===== config.mk =====
export PLATFORM = ihp-sg13g2
export DESIGN_NAME = multi_pulse_sync_flat
export DESIGN_NICKNAME = d
export VERILOG_FILES = /design/src/rtl/mps_pkg.sv /design/src/rtl/multi_pulse_sync_if.sv /design/src/rtl/mps_sync_chain.sv /design/src/rtl/multi_pulse_sync.sv /design/src/flat_wrapper.sv
export SDC_FILE = /design/constraint.sdc
export NUM_CORES = 1
export LEC_CHECK = 0
export BUFFER_PORTS_ARGS = -buffer_cell sg13g2_buf_2
export CAP_MARGIN = 20
export CORE_MARGIN = 20
export CORE_UTILIZATION = 30
export DETAILED_ROUTE_END_ITERATION = 10
export HOLD_SLACK_MARGIN = 0.02
export PLACE_DENSITY_LB_ADDON = 0.1
export SLEW_MARGIN = 20
export SYNTH_ARGS = -nofsm -noshare
export SYNTH_HDL_FRONTEND = slang
export SYNTH_SLANG_ARGS = --single-unit

===== constraint.sdc =====
create_clock -name clk_slow -period 0.8 [get_ports clk_slow]
set_input_delay 0.04 -clock clk_slow [delete_from_list [all_inputs] [get_ports clk_slow]]
set_output_delay 0.04 -clock clk_slow [all_outputs]
set_load 0.02 [all_outputs]

===== src/rtl/mps_pkg.sv =====
// rtl/mps_pkg.sv - shared constants and helpers for the multi-channel pulse synchroniser
package mps_pkg;

   localparam int EDGE_RISE   = 0;
   localparam int EDGE_FALL   = 1;
   localparam int EDGE_BOTH   = 2;
   localparam int STRETCH_MAX = 255;

   // Bits needed to hold 0..stretch, i.e. ceil(log2(stretch+1)), never below 1
   function automatic int cnt_width(input int stretch);
      int w;
      w = 1;
      for (int i = 0; i < 31; i++) begin
         if ((1 << i) < stretch + 1) begin
            w = i + 1;
         end
      end
      return w;
   endfunction

endpackage


===== src/rtl/multi_pulse_sync_if.sv =====
// rtl/multi_pulse_sync_if.sv - per-channel event inputs and synchronised outputs
interface multi_pulse_sync_if #(
   parameter int CH = 4
);
   logic [CH-1:0] async_in;
   logic [CH-1:0] enable;
   logic [CH-1:0] ovf_clr;
   logic [CH-1:0] level_out;
   logic [CH-1:0] pulse_out;
   logic [CH-1:0] overflow;

   modport master (
      output async_in,
      output enable,
      output ovf_clr,
      input  level_out,
      input  pulse_out,
      input  overflow
   );

   modport slave (
      input  async_in,
      input  enable,
      input  ovf_clr,
      output level_out,
      output pulse_out,
      output overflow
   );
endinterface


===== src/rtl/mps_sync_chain.sv =====
// rtl/mps_sync_chain.sv - one-bit multi-flop synchroniser with async reset
module mps_sync_chain #(
   parameter int STAGES = 2
) (
   input  logic clk_slow,
   input  logic sys_rst_n,
   input  logic i_d,
   output logic o_q
);

   logic [STAGES-1:0] r_sync;

   // Shift the asynchronous level through the flop chain; bit 0 is the capture flop
   always_ff @(posedge clk_slow or negedge sys_rst_n) begin
      if (!sys_rst_n) begin
         r_sync <= '0;
      end else begin
         r_sync <= {r_sync[STAGES-2:0], i_d};
      end
   end

   assign o_q = r_sync[STAGES-1];

endmodule


===== src/rtl/multi_pulse_sync.sv =====
// rtl/multi_pulse_sync.sv - multi-channel edge-to-stretched-pulse synchroniser (optional MPS_GLITCH_FILTER_EN)
module multi_pulse_sync
   import mps_pkg::*;
#(
   parameter int CH          = 4,
   parameter int SYNC_STAGES = 2,
   parameter int EDGE_MODE   = 0,
   parameter int STRETCH     = 1
) (
   input logic               clk_slow,
   input logic               sys_rst_n,
   multi_pulse_sync_if.slave bus
);

   localparam int STRETCH_C = (STRETCH > STRETCH_MAX) ? STRETCH_MAX : STRETCH;
   localparam int CW        = cnt_width(STRETCH_C);
   localparam logic [CW-1:0] LOAD = CW'(STRETCH_C);

   logic [CH-1:0] w_sync_q;
   logic [CH-1:0] w_level_nxt;
   logic [CH-1:0] w_edge;
   logic [CH-1:0] w_fire;
   logic [CH-1:0] w_ovf_set;
   logic [CW-1:0] w_cnt_nxt [CH];

   logic [CH-1:0] r_level;
   logic [CH-1:0] r_hist;
   logic [CH-1:0] r_pulse;
   logic [CH-1:0] r_ovf;
   logic [CW-1:0] r_cnt [CH];

   for (genvar g = 0; g < CH; g++) begin : g_ch
      mps_sync_chain #(
         .STAGES (SYNC_STAGES)
      ) u_sync (
         .clk_slow  (clk_slow),
         .sys_rst_n (sys_rst_n),
         .i_d       (bus.async_in[g]),
         .o_q       (w_sync_q[g])
      );
   end

`ifdef MPS_GLITCH_FILTER_EN
   // The extra flop lengthens the chain by one; the level only follows once both ends agree
   logic [CH-1:0] r_sync_x;

   // One more synchroniser stage per channel, used as the filter's comparison partner
   always_ff @(posedge clk_slow or negedge sys_rst_n) begin
      if (!sys_rst_n) begin
         r_sync_x <= '0;
      end else begin
         r_sync_x <= w_sync_q;
      end
   end

   assign w_level_nxt = (r_sync_x & ~(r_sync_x ^ w_sync_q)) | (r_level & (r_sync_x ^ w_sync_q));
`else
   assign w_level_nxt = w_sync_q;
`endif

   // Edge qualification: current level against the previous cycle's level
   always_comb begin
      w_edge = '0;
      if (EDGE_MODE == EDGE_RISE) begin
         w_edge = r_level & ~r_hist;
      end else if (EDGE_MODE == EDGE_FALL) begin
         w_edge = ~r_level & r_hist;
      end else begin
         w_edge = r_level ^ r_hist;
      end
   end

   // Stretch counter next state: an enabled edge reloads, otherwise count down to zero
   always_comb begin
      w_fire    = w_edge & bus.enable;
      w_ovf_set = '0;
      for (int i = 0; i < CH; i++) begin
         w_cnt_nxt[i] = r_cnt[i];
         if (w_fire[i]) begin
            w_cnt_nxt[i] = LOAD;
            w_ovf_set[i] = (r_cnt[i] != '0);
         end else if (r_cnt[i] != '0) begin
            w_cnt_nxt[i] = r_cnt[i] - CW'(1);
         end
      end
   end

   // Level/history pipeline, counters, registered pulse and sticky overflow (set beats clear)
   always_ff @(posedge clk_slow or negedge sys_rst_n) begin
      if (!sys_rst_n) begin
         r_level <= '0;
         r_hist  <= '0;
         r_pulse <= '0;
         r_ovf   <= '0;
         for (int i = 0; i < CH; i++) begin
            r_cnt[i] <= '0;
         end
      end else begin
         r_level <= w_level_nxt;
         r_hist  <= r_level;
         r_ovf   <= (r_ovf & ~bus.ovf_clr) | w_ovf_set;
         for (int i = 0; i < CH; i++) begin
            r_cnt[i]   <= w_cnt_nxt[i];
            r_pulse[i] <= (w_cnt_nxt[i] != '0);
         end
      end
   end

   assign bus.level_out = r_level;
   assign bus.pulse_out = r_pulse;
   assign bus.overflow  = r_ovf;

endmodule


===== src/flat_wrapper.sv =====
// flat-port wrapper written by rule: the top's interface ports become plain ports
module multi_pulse_sync_flat import mps_pkg::*;
#(
   parameter int CH          = 4,
   parameter int SYNC_STAGES = 2,
   parameter int EDGE_MODE   = 0,
   parameter int STRETCH     = 1
)
  (clk_slow, sys_rst_n, bus_async_in, bus_enable, bus_ovf_clr, bus_level_out, bus_pulse_out, bus_overflow);
  multi_pulse_sync_if #(.CH(CH)) bus_i ();
  input logic clk_slow;
  input logic sys_rst_n;
  input wire logic [$bits(bus_i.async_in)-1:0] bus_async_in;
  input wire logic [$bits(bus_i.enable)-1:0] bus_enable;
  input wire logic [$bits(bus_i.ovf_clr)-1:0] bus_ovf_clr;
  output wire logic [$bits(bus_i.level_out)-1:0] bus_level_out;
  output wire logic [$bits(bus_i.pulse_out)-1:0] bus_pulse_out;
  output wire logic [$bits(bus_i.overflow)-1:0] bus_overflow;
  assign bus_i.async_in = bus_async_in;
  assign bus_i.enable = bus_enable;
  assign bus_i.ovf_clr = bus_ovf_clr;
  assign bus_level_out = bus_i.level_out;
  assign bus_pulse_out = bus_i.pulse_out;
  assign bus_overflow = bus_i.overflow;
  multi_pulse_sync #(.CH(CH), .SYNC_STAGES(SYNC_STAGES), .EDGE_MODE(EDGE_MODE), .STRETCH(STRETCH)) u_core (.clk_slow(clk_slow), .sys_rst_n(sys_rst_n), .bus(bus_i));
endmodule

==> Word level (Yosys, flattened, before mapping) <==
Index checks and enable logic that the tools add are counted.
{ "totals": {"register_bits": 28, "in_bits": 14, "output_inout_bits": 12, "elab_cells": 34} }
{ "op_classes": {"add_sub_neg": 4, "muxes": 12, "n_bitwise": 6} }
{ "ops": {"columns": ["operator", "n"], "rows": [
  ["4-bit AND", 3],
  ["1-bit 2-to-1 mux", 12],
  ["4-bit inverter", 2],
  ["4-bit bitwise OR", 1],
  ["1-bit subtractor (second input constant)", 4]
]} }

==> Depth between registers and ports, before layout <==
{ "depth": {"depth_word": 5, "ltp_mapped": 2, "ltp_nobuf": 2} }

==> By module <==
From an unflattened synthesis, not the netlist that was laid out.
{ "unflattened": {"cells_unflattened": 44, "area_unflattened_um2": 1364.4} }
{ "by_module_without_submodules": {"columns": ["module", "n_inst", "cells_each", "area_per_inst_um2", "seq_area_each_um2"], "rows": [
  ["multi_pulse_sync", 1, 36, 972.5, 783.8],
  ["mps_sync_chain", 4, 2, 98.0, 98.0]
]} }

==> Worst setup path before layout <==
OpenSTA, ideal clock, no wires.
{ "synth_path": {"kind": "reg-to-reg", "startpoint": "register u_core.r_level[0], in the netlist u_core.bus.level_out[0]", "endpoint": "register u_core.r_ovf[0], in the netlist u_core.bus.overflow[0]", "setup_ns": 0.117, "arrival_time_ns": 0.440, "required_ns": 0.683, "path_slack_ns": 0.244, "path_stages_with_launch": 3, "n_path_buf": 0, "synth_period_minus_slack_ns": 0.556, "path_cell_list": "dfrbpq_1 > nor2b_2 > a21o_1"} }
{ "synth_between": {"elab_chain_cells": 4} }
{ "synth_lines": {"columns": ["element", "line_no", "text"], "rows": [
  ["start: declaration", "multi_pulse_sync.sv:26", "logic [CH-1:0] r_level;"],
  ["start signal: assignment", "multi_pulse_sync.sv:99", "r_level <= w_level_nxt;"],
  ["4-bit AND", "multi_pulse_sync.sv:65", "w_edge = r_level & ~r_hist;"],
  ["4-bit AND", "multi_pulse_sync.sv:75", "w_fire = w_edge & bus.enable;"],
  ["1-bit 2-to-1 mux", "multi_pulse_sync.sv:79", "if (w_fire[i]) begin"],
  ["4-bit bitwise OR", "multi_pulse_sync.sv:101", "r_ovf <= (r_ovf & ~bus.ovf_clr) | w_ovf_set;"],
  ["end signal: assignment", "multi_pulse_sync.sv:101", null],
  ["end: declaration", "multi_pulse_sync.sv:29", "logic [CH-1:0] r_ovf;"]
]} }
Every way passes these cells.

==> Final worst setup path <==
{ "layout_path": {"startpoint": "input port bus_enable[1]", "endpoint": "register u_core.r_ovf[1], in the netlist u_core.bus.overflow[1]"} }
{ "layout_between": {"elab_chain_cells": 3} }
{ "layout_lines": {"columns": ["element", "line_no", "text"], "rows": [
  ["start: declaration", "flat_wrapper.sv:14", "input wire logic [$bits(bus_i.enable)-1:0] bus_enable;"],
  ["4-bit AND", "multi_pulse_sync.sv:75", null],
  ["1-bit 2-to-1 mux", "multi_pulse_sync.sv:79", null],
  ["4-bit bitwise OR", "multi_pulse_sync.sv:101", null]
]} }
Every way passes these cells.

==> results_dict.tcl <==
set metrics [dict create \
    avgViaCountPerCell 5.03 \
    tapCellCount 0 \
    post_route_cells_drive_above_1_share 0.398 \
    synth.most_common_cell "dfrbpq_1" \
    cts.sinks 24 \
    muxShareOfSynthArea 0 \
    hold_start "bus_ovf_clr[2]" \
    htreeDepth 2 \
    required_ns 0.88 \
    peakVddDrop_v 0.00556 \
    post-place-ws_ns 0.283 \
    synthCells 44 \
    hold_end "u_core.bus.overflow[2]" \
    cp.arrival_ns 0.66 \
    grt_pass1_wl_um 3180 \
    cts-root-buf "buf_2" \
    nFillCells 260 \
    clkTransAtPathRegs_ns 0.06 \
    r2r_end "u_core.bus.overflow[1]" \
    crit_path_top_delay_cell "dlygate4sd3_1" \
    rows 17 \
    pwr-share-clk 0.166 \
    reg2regPathDepth 2 \
    synth.top_cells.by_count "dfrbpq_1 (24), and2_1 (6), a21o_1 (3), nor2b_1 (3), nor2b_2 (3)" \
    cellPowerDensity_mw_per_mm2 1140 \
    syn2layout_area_growth_pct 34.7 \
    dieArea_mm2 0.0116 \
    drt_iter0_drc 4 \
    drv_slew 0 \
    numCtsBuffers 5 \
    setup_slack_ns 0.222 \
    grt_use_total 0.0278 \
    antenna_found_initial 0 \
    power.internal_mw 1.83 \
    yosys_warnings 1 \
    fp.dieW_um 108 \
    cts_buffer_depth 2 \
    start_util 0.318 \
    rsz0062_at_grt "false" \
    yosys.area.top_type "dfrbpq_1" \
    num_antenna_cells 0 \
    io_buffers 25 \
    seq_power_share 0.778 \
    hp-class "primary input to register" \
    cp-start-kind "primary input" \
    cap_violations 0 \
    synth-compound-area-share 0.0343 \
    synth_top_area_share 0.855 \
    routedWlPerCell_um 23.2 \
    via_count 443 \
    setup_viol 0 \
    dpl.hpwl_um 1550 \
    hold_ws_ns 0.0308 \
    routed_wl_um 2040 \
    hold_viol 0 \
    syn_area_mm2 0.00138 \
    relSlewSlack 0.941 \
    die_h_um 108 \
    tightestPinTransition_ns 0.147 \
    p_total_mw 2.12 \
    switching_power_mw 0.284 \
    crit-reg2reg-launch "u_core.bus.level_out[1]" \
    timing.fmax_mhz 1730 \
    setup_tns_ns 0 \
    synth_area_leaders "dfrbpq_1 (85%), and2_1 (4.0%), a21o_1 (2.8%), nor2b_2 (2.8%), nor2b_1 (2.0%)" \
    grt_start_max_net_pins 9 \
    combPwrFrac 0.056 \
    seq_area_frac_synth 0.855 \
    fin_cells 88 \
    fin_nets 104 \
    finalCritPeriodShare 0.723 \
    ys_ff_latch 24 \
    insertion_delay_ns 0.19 \
    synth_cell_types 9 \
    avgSynthCellArea_um2 31.3 \
    gp_congestion 0.492 \
    fin_crit_ns 0.578 \
    hold_depth 3 \
    worst_setup_path_end_kind "register" \
    path_max_fanout 2 \
    tritoncts "built" \
    p_leak_nw 166 \
    ff2ff_setup_slack_ns 0.27 \
    criticalPathCategory "primary input to register" \
    synth_xor_area_frac 0 \
    grt_pass1_vias 506 \
    synth_flop_cell "dfrbpq_1" \
    status "completed" \
    placed_cells 72 \
    synth_comb_area_leader "simple AND/OR/NAND/NOR gates" \
    switching_share 0.134 \
    boundaryPins 26 \
    yosys.area_share.simple 0.111 \
    path_cells "dlygate4sd3_1 > buf_2 > and2_1 > a21o_1" \
    first_pass_iters 2 \
    core_area_mm2 0.00432 \
    fanout_violations 0 \
    max_stage_delay_ns 0.37 \
    drcViolationCount 0 \
    finalClockSkew_ns 0.00369 \
    overflow 0 \
    ant_nets 0 \
    synth_nets 58 \
]
sequential cells by signal (all words and copies together), names as in the netlist:
signal and flops:
u_core.g_ch.u_sync.r_sync 8, u_core.r_hist 4, u_core.r_cnt 4, u_core.bus.overflow 4, u_core.bus.level_out 4
metrics by stage:
stage	area, µm²	util
floorplan	1380	-
global placement	1630	0.377
detailed placement	1630	0.377
CTS	1820	0.421
global route	1850	0.429
finish	1850	0.429
cells by family after synthesis:
logic type	count (synthesis)
flops	24
compound gates	4
simple gates	16
how the worst max path moves through the flow:
stage	slack [ns]	from	end	depth (start not counted)
5_1_grt	0.19	u_core.bus.level_out[2]	bus_level_out[2]	1
3_5_place_dp	0.28	u_core.bus.level_out[0]	u_core.bus.overflow[0]	2
4_1_cts	0.23	u_core.bus.level_out[3]	bus_level_out[3]	1
3_3_place_gp	0.29	u_core.bus.level_out[3]	u_core.bus.overflow[3]	2
6_report	0.22	bus_enable[1]	u_core.bus.overflow[1]	4
2_1_floorplan	0.24	u_core.bus.level_out[0]	u_core.bus.overflow[0]	2
power by group through the flow:
stage	Combinational (mW)	Clock, mW	Sequential (mW)
6_report	0.119	0.352	1.65
5_1_grt	0.129	0.411	1.65
4_1_cts	0.115	0.367	1.65
3_5_place_dp	0.0888	0	1.67
3_3_place_gp	0.0891	0	1.67
2_1_floorplan	0.0168	0	1.68
cell usage in the layout, fill, tap and decap left out:
master,instances
and2_1,6
nand2_1,1
buf_1,1
nor2b_2,3
buf_2,32
o21ai_1,1
dlygate4sd3_1,11
nand2b_1,2
dfrbpq_1,24
nor2b_1,3
a21o_1,3
nor2_1,1
worst max-delay path: cells and delay by family:
kind            cells  cell delay (ns)
simple gates        1             0.07
buf+inv             2             0.45
compound gates      1             0.11
routing by layer:
layer	vias up	track usage	routed length, µm
Metal1	249	-	-
Metal2	194	0.0659	1070
Metal3	0	0.0473	966
Metal4	0	0	0
Metal5	-	0	0
timing repair:
item / CTS / global route
hold endpoints to repair: 9 / 2
resized for setup: 0 / 0
hold buffers: 9 / 2
setup buffers: 0 / 0
area by class of cell:
type	count	area, µm²	area share
multi-input cells	20	200	0.108
clock buffers	5	45.4	0.0245
flip-flops and latches	24	1180	0.635
repair buffers	39	432	0.233
(Power assumes the default switching activity.)
